[config.mk]
export PLATFORM = ihp-sg13g2
export DESIGN_NAME = priority_scan_encoder_flat
export DESIGN_NICKNAME = d
export VERILOG_FILES = /design/src/rtl/priority_scan_encoder_if.sv /design/src/rtl/priority_scan_encoder.sv /design/src/flat_wrapper.sv
export SDC_FILE = /design/constraint.sdc
export NUM_CORES = 1
export LEC_CHECK = 0
export ABC_AREA = 1
export BUFFER_PORTS_ARGS = -buffer_cell sg13g2_buf_2
export CORE_AREA = 35 35 98 101
export DETAILED_ROUTE_END_ITERATION = 12
export DIE_AREA = 0 0 133 136
export PLACE_DENSITY_LB_ADDON = 0.3
export SYNTH_ARGS = -nofsm -noshare
export SYNTH_HDL_FRONTEND = slang
export SYNTH_SLANG_ARGS = --single-unit
export TNS_END_PERCENT = 5
[constraint.sdc]
create_clock -name i_clk -period 1.3 [get_ports i_clk]
set_clock_uncertainty 0.1 [all_clocks]
set_input_delay 0.13 -clock i_clk [delete_from_list [all_inputs] [get_ports i_clk]]
set_output_delay 0.13 -clock i_clk [all_outputs]
set_load 0.005 [all_outputs]
[src/rtl/priority_scan_encoder_if.sv]
// Handshake bundle for priority_scan_encoder: vector input, index output, status.
// The out_remain member exists only when PRIO_SCAN_COUNT_EN is defined.
interface priority_scan_encoder_if #(
  parameter int WIDTH = 8
);
  localparam int IDX_W = $clog2(WIDTH);

  logic             in_valid;
  logic             in_ready;
  logic [WIDTH-1:0] in_data;
  logic             out_valid;
  logic             out_ready;
  logic [IDX_W-1:0] out_idx;
  logic             out_last;
  logic             busy;
`ifdef PRIO_SCAN_COUNT_EN
  logic [IDX_W:0]   out_remain;
`endif

  modport master (
    output in_valid, in_data, out_ready,
    input  in_ready, out_valid, out_idx, out_last, busy
`ifdef PRIO_SCAN_COUNT_EN
    , input out_remain
`endif
  );

  modport slave (
    input  in_valid, in_data, out_ready,
    output in_ready, out_valid, out_idx, out_last, busy
`ifdef PRIO_SCAN_COUNT_EN
    , output out_remain
`endif
  );
endinterface

[src/rtl/priority_scan_encoder.sv]
// Sequential priority encoder: accepts a request vector, then emits every set index in
// priority order, one per output handshake. Optional macro PRIO_SCAN_COUNT_EN adds out_remain.
//
// state   | meaning
// --------+-----------------------------------------------------------
// ST_IDLE | waiting for a vector; zero vectors are accepted and dropped
// ST_SCAN | presenting the highest-priority pending index
module priority_scan_encoder #(
  parameter int WIDTH     = 8,
  parameter bit MSB_FIRST = 1'b1
) (
  input  logic                   i_clk,
  input  logic                   i_rst,
  priority_scan_encoder_if.slave io_bus
);
  localparam int IDX_W = $clog2(WIDTH);

  typedef enum logic {
    ST_IDLE = 1'b0,
    ST_SCAN = 1'b1
  } state_t;

  state_t           r_state;
  state_t           w_state_nxt;
  logic [WIDTH-1:0] r_pending;
  logic [WIDTH-1:0] w_pending_nxt;
  logic [IDX_W-1:0] w_idx;
  logic             w_last;
  logic             w_in_ready;
  logic             w_out_valid;
  logic             w_busy;
  logic [WIDTH-1:0] w_clear_mask;

  function automatic logic [IDX_W-1:0] f_prio(input logic [WIDTH-1:0] v);
    logic [IDX_W-1:0] idx;
    idx = '0;
    // later hits overwrite earlier ones, so scan toward the priority end
    if (MSB_FIRST) begin
      for (int i = 0; i < WIDTH; i++) begin
        if (v[i]) idx = IDX_W'(i);
      end
    end else begin
      for (int i = WIDTH - 1; i >= 0; i--) begin
        if (v[i]) idx = IDX_W'(i);
      end
    end
    return idx;
  endfunction

  assign w_idx        = f_prio(r_pending);
  assign w_clear_mask = WIDTH'(1) << w_idx;

`ifdef PRIO_SCAN_COUNT_EN
  function automatic logic [IDX_W:0] f_popcount(input logic [WIDTH-1:0] v);
    logic [IDX_W:0] cnt;
    cnt = '0;
    for (int i = 0; i < WIDTH; i++) begin
      cnt = cnt + (IDX_W+1)'(v[i]);
    end
    return cnt;
  endfunction

  logic [IDX_W:0] w_remain;

  assign w_remain          = f_popcount(r_pending);
  assign w_last            = (w_remain == (IDX_W+1)'(1));
  assign io_bus.out_remain = w_remain;
`else
  assign w_last = (r_pending != '0) && ((r_pending & (r_pending - WIDTH'(1))) == '0);
`endif

  always_ff @(posedge i_clk) begin
    if (i_rst) begin
      r_state   <= ST_IDLE;
      r_pending <= '0;
    end else begin
      r_state   <= w_state_nxt;
      r_pending <= w_pending_nxt;
    end
  end

  always_comb begin
    w_state_nxt   = r_state;
    w_pending_nxt = r_pending;
    w_in_ready    = 1'b0;
    w_out_valid   = 1'b0;
    w_busy        = 1'b0;
    case (r_state)
      ST_IDLE: begin
        w_in_ready = 1'b1;
        if (io_bus.in_valid && (io_bus.in_data != '0)) begin
          w_pending_nxt = io_bus.in_data;
          w_state_nxt   = ST_SCAN;
        end
      end
      ST_SCAN: begin
        w_out_valid = 1'b1;
        w_busy      = 1'b1;
        if (io_bus.out_ready) begin
          if (w_last) begin
            w_pending_nxt = '0;
            w_state_nxt   = ST_IDLE;
          end else begin
            w_pending_nxt = r_pending & ~w_clear_mask;
          end
        end
      end
      default: begin
        w_state_nxt   = ST_IDLE;
        w_pending_nxt = '0;
      end
    endcase
  end

  assign io_bus.in_ready  = w_in_ready;
  assign io_bus.out_valid = w_out_valid;
  assign io_bus.busy      = w_busy;
  assign io_bus.out_idx   = w_idx;
  assign io_bus.out_last  = w_last;
endmodule

[src/flat_wrapper.sv]
// flat-port wrapper written by rule: the top's interface ports become plain ports
module priority_scan_encoder_flat 
#(
  parameter int WIDTH     = 8,
  parameter bit MSB_FIRST = 1'b1
)
  (i_clk, i_rst, io_bus_in_valid, io_bus_in_data, io_bus_out_ready, io_bus_in_ready, io_bus_out_valid, io_bus_out_idx, io_bus_out_last, io_bus_busy);
  priority_scan_encoder_if #(.WIDTH(WIDTH)) io_bus_i ();
  input  logic i_clk;
  input  logic i_rst;
  input wire logic [$bits(io_bus_i.in_valid)-1:0] io_bus_in_valid;
  input wire logic [$bits(io_bus_i.in_data)-1:0] io_bus_in_data;
  input wire logic [$bits(io_bus_i.out_ready)-1:0] io_bus_out_ready;
  output wire logic [$bits(io_bus_i.in_ready)-1:0] io_bus_in_ready;
  output wire logic [$bits(io_bus_i.out_valid)-1:0] io_bus_out_valid;
  output wire logic [$bits(io_bus_i.out_idx)-1:0] io_bus_out_idx;
  output wire logic [$bits(io_bus_i.out_last)-1:0] io_bus_out_last;
  output wire logic [$bits(io_bus_i.busy)-1:0] io_bus_busy;
  assign io_bus_i.in_valid = io_bus_in_valid;
  assign io_bus_i.in_data = io_bus_in_data;
  assign io_bus_i.out_ready = io_bus_out_ready;
  assign io_bus_in_ready = io_bus_i.in_ready;
  assign io_bus_out_valid = io_bus_i.out_valid;
  assign io_bus_out_idx = io_bus_i.out_idx;
  assign io_bus_out_last = io_bus_i.out_last;
  assign io_bus_busy = io_bus_i.busy;
  priority_scan_encoder #(.WIDTH(WIDTH), .MSB_FIRST(MSB_FIRST)) u_core (.i_clk(i_clk), .i_rst(i_rst), .io_bus(io_bus_i));
endmodule
==> results of run 1 <==
## placed cells by master (no fill, tap or decap), types with 4 or more instances in the layout
cell type / Yosys / layout
nand2_1: 25 / 25
buf_2: 0 / 21
inv_1: 12 / 13
nor2_1: 9 / 9
dfrbpq_1: 9 / 9
tiehi: 1 / 9
o21ai_1: 7 / 7
inv_2: 5 / 5
nand3_1: 5 / 5
nor2_2: 4 / 4
a21oi_1: 4 / 4
nand2b_1: 4 / 4
a22oi_1: 4 / 4
## cell families after synthesis
family,count (synthesis)
simple gates,52
buf+inv,21
other cells,1
compound gates,18
flops,9
xor+xnor,1
## power groups by stage
| stage | combinational (uW) | sequential (uW) | clock (uW) |
|---|---|---|---|
| global route | 199 | 413 | 130 |
| CTS | 178 | 412 | 120 |
| floorplan | 113 | 414 | 0 |
| detailed placement | 177 | 418 | 0 |
| finish | 174 | 412 | 115 |
| global placement | 178 | 418 | 0 |
## sequential cells by signal, indices dropped and copies added, names as in the netlist
signal            count
u_core.r_pending      8
u_core.r_state        1
## cell usage after synthesis
cell type / instances
dfrbpq_1: 9
nand3_1: 5
nor2_2: 4
buf_4: 1
and2_1: 1
nor2b_1: 1
xnor2_1: 1
a21oi_1: 4
a21oi_2: 3
inv_4: 1
inv_1: 12
buf_1: 2
nand2_2: 2
nand2_1: 25
nor2_1: 9
o21ai_1: 7
nand2b_1: 4
tiehi: 1
inv_2: 5
a22oi_1: 4
nand4_1: 1
## worst max path at each step
stage / endpoint / slack [ns] / cells after the start
after floorplan: u_core.r_state / 0.38 / 7
after CTS: io_bus_out_last / 0.12 / 6
after global routing: io_bus_out_last / 0.03 / 7
after detailed placement: u_core.r_pending[3] / 0.23 / 10
final: io_bus_out_last / 0.13 / 6
after global placement: u_core.r_pending[3] / 0.21 / 10
## area by class of cell
class                      count  area [sq um]
fill                         281          2350
multi-input combinational     71           624
sequential                     9           441
timing repair buffer          20           178
inverter                      18           112
tie                            9          65.3
clock buffer                   3          27.2
clock inverter                 1          5.44
## worst reg2reg max path: stages, from the launching register on
cell      delay (ns)
dfrbpq_1        0.25
buf_1           0.20
inv_1           0.13
o21ai_1         0.13
a22oi_1         0.08
nor2_1          0.06
## per-layer routing
metal | up-vias | wire length (microns)
Metal5 | - | 0
Metal4 | 0 | 20
Metal3 | 5 | 1270
Metal2 | 278 | 1550
Metal1 | 371 | -
## metrics by stage
stage	utilization, %	setup WS (ns)	power (uW)	hold slack (ns)	area [sq um]
floorplan	-	0.380	527	0.144	1270
finish	38.2	0.131	701	0.0314	1450
detailed placement	37.4	0.234	595	0.212	1420
global route	38.2	0.0315	741	0.0402	1450
global placement	37.4	0.213	596	0.213	1420
CTS	38.2	0.117	710	0.0304	1450
==> flow_summary.ini, run 1 <==
[logic_synthesis]
seq_area_frac_synth_pct = 36.3
synth_xor_area_share_pct = 1.20
syn-instance-count = 102
synth_top_cell_by_area = dfrbpq_1
syn-cell-area_sq_mm = 0.00121
netlist.area_leader.share_pct = 36.3
synth-seq-cells = 9
synth-compound-area-share_pct = 15.4
synth_comb_area_leader = simple AND/OR/NAND/NOR gates
yosys.area_share.simple_pct = 34.8
yosysUniqueCellTypes = 21
yosys_warnings = 1
synth_area_leaders = dfrbpq_1 (36%), nand2_1 (15%), inv_1 (5.4%)
synth_mux_area_share_pct = 0
synth.avg_cell_area_sq_um = 11.9

[routing]
dr.pass1.iters = 4
ant_nets = 0
drtIter0Drc = 14
vias = 654
vias_per_cell = 4.99
drcViolationCount = 0
wire_per_inst_microns = 21.7
wl_mm = 2.84

[min_path]
whs_path_depth = 2
hp-start = i_rst
min_path_type = in2reg
hold_end = u_core.r_pending[6]

[grt]
grt_use_metal3_pct = 3.50
track_usage_pct = 2.20
use_metal2_pct = 5.53
antenna_found_initial = 0
grt-busiest-layer = Metal2
grt_max_degree = 9
grt_pass1_vias = 684
grt-ovfl-total = 0
grt_pass1_wl_mm = 4.33
metal4_usage_pct = 0

[cts]
h-tree-depth = 1
ctsLongestPathBuffers = 2
cts_setup_buffers = 0
clkTransAtPathRegs_ns = 0.06
clock_latency_ns = 0.16
cts_root_buf = buf_2
clkSinkCount = 9
ctsHoldBuffers = 0
post_cts_resized = 0
cts_inserted_buffers = 3
cts_tree = done

[critical_path]
cp_common_cell = nor2_2
cp_cell_sequence = nor2_2 > inv_1 > nor2_2 > xnor2_1 > and2_1 > buf_2
path_max_fanout = 5
r2r_start = u_core.r_state
slowest_delay_ns = 0.23
crit_buf_inv = 2
critPathLaunchType = register
worstPathRequired_ns = 1.07
worstSetupStartpoint = u_core.r_pending[4]
critPathKind = reg2out
cp.arrival_ns = 0.94
worst_r2r_path_depth = 5
reg2reg_to = u_core.r_pending[3]
r2r_slack_ns = 0.25
critPathSlowestCell = dfrbpq_1
crit_family = simple AND/OR/NAND/NOR gates
worstSetupEndpointType = primary output

[sta]
finalHoldViolations = 0
worst_pin_slew_ns = 0.170
max_slew_margin_pct = 93.2
max_freq_ghz = 0.855
drv_slew = 0
drv_fanout = 0
fin_crit_sh_pct = 89.9
period_needed_ns = 1.17
finalSetupTns_ns = 0
setup_viol = 0
rsz0062_at_grt = false

[power]
switching_share_pct = 25.7
p_seq_share_pct = 58.8
p_int_uw = 521
p_sw_uw = 180
clkPwrFrac_pct = 16.4
power_density_mw_per_mm2 = 482
pwr-share-comb_pct = 24.8
ir_drop_mv = 3.92
p_leak_uw = 0.146

[run_status]
status = completed

[die]
die_y_microns = 136
design.die.area_sq_mm = 0.0181
rows = 16
pin_count = 19
core_sq_mm = 0.00380
fp.dieW_microns = 133
nWellTaps = 0
start_util_pct = 31.9

[finish]
stdcell_count = 131
area_growth_pct = 19.7
drive_gt1_share_pct = 27.5
nets = 144
diodes = 0

[job]
max_cap_violations = 0

[place]
numPortBuffers = 18
dp_hpwl_mm = 2.42
dpl.cell_count = 127
place_congestion = 0.476
No activity file was read; power rests on OpenSTA's default activity.
==> run 2, diff against run 1 <==
Settings changed: RECOVER_POWER set to 25.
==> run 2 against run 1 <==
Global-route usage did not move. Clock-buffer cell count did not move. Sequential power about the same. Sequential share of layout area rose by 0.23 points. Sequential cell count unchanged. Maximum frequency barely moved. Via count grew 1.1%. Setup slack better by 0.0010 ns. Non-clock buffer count did not move. Final area decreased by 0.75%. Clock power is essentially flat. Hold slack about the same.
==> flow_summary.ini, run 2 (synthesis results as in run 1) <==
[die]
fp.dieW_microns = 133
start_util_pct = 31.9
nWellTaps = 0
design.die.area_sq_mm = 0.0181
rows = 16
die_y_microns = 136
core_sq_mm = 0.00380
pin_count = 19

[grt]
antenna_found_initial = 0
grt_max_degree = 9
grt_pass1_vias = 684
grt-ovfl-total = 0
grt_pass1_wl_mm = 4.33
track_usage_pct = 2.20

[sta]
drv_slew = 0
max_slew_margin_pct = 91.0
finalHoldViolations = 0
setup_slack_ns = 0.132
setup_viol = 0
drv_fanout = 0
finalSetupTns_ns = 0
worst_pin_slew_ns = 0.226
max_freq_ghz = 0.856
period_needed_ns = 1.17
fin_crit_sh_pct = 89.9
rsz0062_at_grt = false

[power]
p_leak_uw = 0.146
power_density_mw_per_mm2 = 484
ir_drop_mv = 3.92
finalPower_uw = 698

[finish]
largest_register_ffs = 8
top_register = u_core.r_pending
final_design_area_no_fill_sq_mm = 0.00144
final_cell_mix = nand2_1 (27), buf_2 (19), inv_1 (13)
nets = 144
area_growth_pct = 18.8
layout_commonest_cell = nand2_1
drive_gt1_share_pct = 24.4
diodes = 0
largest_registers = u_core.r_pending x8, u_core.r_state x1
final_core_util_pct = 37.9

[cts]
clkSinkCount = 9
post_cts_resized = 0
clock_latency_ns = 0.16
cts_tree = done
ctsLongestPathBuffers = 2
h-tree-depth = 1
cts_setup_buffers = 0
ctsHoldBuffers = 0
cts_root_buf = buf_2
cts_inserted_buffers = 3
clkTransAtPathRegs_ns = 0.06

[min_path]
hp-start = i_rst
min_path_type = in2reg

[place]
preCtsSetupSlack_ns = 0.234
placed_area_sq_mm = 0.00142
numPortBuffers = 18
place_congestion = 0.476
dp_hpwl_mm = 2.42

[critical_path]
path_max_fanout = 5
worstSetupEndpointType = primary output
cp.arrival_ns = 0.94
r2r_start = u_core.r_state
r2r_slack_ns = 0.22
worstSetupStartpoint = u_core.r_pending[4]
worstPathRequired_ns = 1.07
critPathLaunchType = register
critPathKind = reg2out

[routing]
dr.pass1.iters = 4
metal2_length_mm = 1.54
vias = 661
wl_metal3_mm = 1.27
wl_mm = 2.84
ant_nets = 0
drtIter0Drc = 15
drcViolationCount = 0
wire_per_inst_microns = 21.6
vias_per_cell = 5.05
wl_metal4_microns = 26
top_layer = Metal4

[run_status]
status = completed

[job]
max_cap_violations = 0
run 2: cell types whose count changed in the layout (fill, tap and decap cells not counted):
cell     before  now
buf_1         2    4
buf_2        21   19
nand2_1      25   27
nand2_2       2    0
run 2: worst max-delay path, stage by stage, from the launching register on:
cell and delay [ns]:
dfrbpq_1 0.23, nor2_2 0.08, inv_1 0.05, nor2_2 0.11
xnor2_1 0.13, and2_1 0.11, buf_2 0.07
run 2: path summary, 6_finish.rpt:
check	cells after the start	endpoint
worst max register to register	6	u_core.r_pending[0]
worst max-delay path	6	io_bus_out_last
worst min-delay path	2	u_core.r_pending[6]
worst min register to register	2	u_core.r_pending[0]
run 2: layer usage:
metal | GRT usage [%] | vias to the layer above
Metal4 | 0 | 0
Metal1 | - | 371
Metal3 | 3.50 | 7
Metal2 | 5.53 | 283
Metal5 | 0 | -
run 2: power by group:
part	internal (uW)	switching [uW]
Combinational	73.2	98.0
Clock	48.3	66.9
Sequential	397	14.5
run 2: through the flow:
step / instances / hold slack, ns
2_1_floorplan: 110 / 0.144
3_3_place_gp: 127 / 0.213
3_5_place_dp: 127 / 0.212
4_1_cts: 131 / 0.0304
5_1_grt: 131 / 0.0402
6_report: 131 / 0.0314
run 2: cell type report:
| type | count | area, sq um |
|---|---|---|
| timing repair buffer | 20 | 174 |
| tie | 9 | 65.3 |
| inverter | 18 | 112 |
| clock inverter | 1 | 5.44 |
| clock buffer | 3 | 27.2 |
| multi-input combinational | 71 | 617 |
| fill | 285 | 2360 |
| sequential | 9 | 441 |
==> run 3, diff against run 2 <==
Settings changed: BUFFER_PORTS_ARGS -buffer_cell sg13g2_buf_2 to unset, CORE_AREA 35 35 98 101 to 18 18 81 84, DIE_AREA 0 0 133 136 to 0 0 99 102, DONT_BUFFER_PORTS set to 1.
==> run 3 against run 2 <==
Register-to-register slack gained 0.04 ns. Clock-buffer cell count is the same. Critical path depth down 1. Final cell count decreased by 11%. Routed wire length fell by 13%. Hold slack got worse by 0.030 ns. Sequential cell count unchanged. First-iteration DRC count rose to 4.9 times the previous value. Sequential power barely moved. Maximum frequency is 3.3% higher.
==> flow_summary.ini, run 3 (synthesis results as in run 1) <==
[routing]
drcViolationCount = 0
wl_mm = 2.47
dr.pass1.iters = 3
vias_per_cell = 5.24
ant_nets = 0
drtIter0Drc = 74
vias = 613
wire_per_inst_microns = 21.1

[finish]
stdcell_count = 117
top_register = u_core.r_pending
largest_register_ffs = 8
final_core_util_pct = 33.8
final_cell_mix = nand2_1 (25), inv_1 (13), nor2_1 (9), dfrbpq_1 (9), tiehi (9)
layout_commonest_cell = nand2_1
nets = 130
drive_gt1_share_pct = 15.4
n_fill_cell = 288
largest_registers = u_core.r_pending x8, u_core.r_state x1
area_growth_pct = 11.7
diodes = 0

[place]
numPortBuffers = 0
dp_hpwl_mm = 1.97
dpl.cell_count = 108
place_congestion = 0.464
preCtsSetupSlack_ns = 0.280

[die]
fp.dieW_microns = 99
design.die.area_sq_mm = 0.0101
nWellTaps = 0
die_y_microns = 102
pin_count = 19
start_util_pct = 30.3
rows = 17
core_sq_mm = 0.00401

[grt]
grt_max_degree = 10
grt_pass1_wl_mm = 3.95
grt_pass1_vias = 621
track_usage_pct = 3.63
grt-ovfl-total = 0
antenna_found_initial = 0

[sta]
drv_slew = 0
period_needed_ns = 1.13
hold_slack_ns = 0.00102
worst_pin_slew_ns = 0.204
fin_crit_sh_pct = 87.0
max_slew_margin_pct = 91.9
setup_slack_ns = 0.169
drv_fanout = 0
setup_viol = 0
max_freq_ghz = 0.884
rsz0062_at_grt = false
finalSetupTns_ns = 0
finalHoldViolations = 0

[critical_path]
critPathLaunchType = register
worstSetupStartpoint = u_core.r_pending[4]
cp.arrival_ns = 0.90
worstPathRequired_ns = 1.07
path_max_fanout = 5
critPathSlowestCell = dfrbpq_1
slowest_delay_ns = 0.23
cp_cell_sequence = nor2_2 > inv_1 > nor2_2 > xnor2_1 > and2_1
critPathKind = reg2out
r2r_start = u_core.r_pending[4]
worstSetupEndpointType = primary output
crit_family = simple AND/OR/NAND/NOR gates
crit_buf_inv = 1
cp_common_cell = nor2_2

[power]
power_density_mw_per_mm2 = 496
p_seq_share_pct = 61.4
p_leak_uw = 0.166
p_int_uw = 500
clkPwrFrac_pct = 17.6
p_sw_uw = 172
pwr-share-comb_pct = 21.0
ir_drop_mv = 3.15
switching_share_pct = 25.6

[job]
max_cap_violations = 0

[cts]
cts_root_buf = buf_2
cts_tree = done
cts_inserted_buffers = 3
cts_setup_buffers = 0
ctsLongestPathBuffers = 2
clkTransAtPathRegs_ns = 0.06
clock_latency_ns = 0.17
clkSinkCount = 9
h-tree-depth = 1

[run_status]
status = completed

[min_path]
hp-start = io_bus_in_data[4]
min_path_type = in2reg
[run 3: changes by cell type in the layout (fill, tap and decap cells not counted), sizes merged]
cell / change
dlygate4sd3: +4
buf: -18
[run 3: through the flow]
stage	total power, uW	instance area (sq um)
after CTS	673	1330
after global placement	551	1250
final	672	1360
after detailed placement	553	1250
after global routing	711	1360
after floorplan	527	1270
[run 3: power by group through the flow]
stage	Clock, uW	Combinational [uW]	Sequential (uW)
finish	118	141	413
CTS	118	142	413
detailed placement	0	132	420
global placement	0	132	419
global route	132	164	415
floorplan	0	113	414
[run 3: final timing paths]
check,end,slack (ns),cells after the start
worst min register to register,u_core.r_pending[0],0.24,2
worst max register to register,u_core.r_state,0.26,7
worst max-delay path,io_bus_out_last,0.17,5
worst min-delay path,u_core.r_pending[4],0.001,2
[run 3: what timing repair did]
action / 4_1_cts / 5_1_grt
gates resized for setup: 0 / 0
hold endpoints to repair: 9 / 1
hold buffers: 3 / 1
[run 3: per-layer routing]
metal | vias to the layer above | track usage, % | wire [microns]
Metal2 | 264 | 10.2 | 1480
Metal4 | 0 | 0 | 26
Metal5 | - | 0 | 0
Metal3 | 6 | 4.91 | 963
Metal1 | 343 | - | -
[run 3: area by class of cell]
| cell class | instances | area, sq um | area share [%] |
|---|---|---|---|
| clock buffer | 3 | 27.2 | 2.01 |
| sequential | 9 | 441 | 32.5 |
| multi-input combinational | 71 | 624 | 46.1 |
| inverter | 18 | 112 | 8.30 |
| clock inverter | 1 | 5.44 | 0.402 |
| tie | 9 | 65.3 | 4.82 |
| timing repair buffer | 6 | 79.8 | 5.89 |
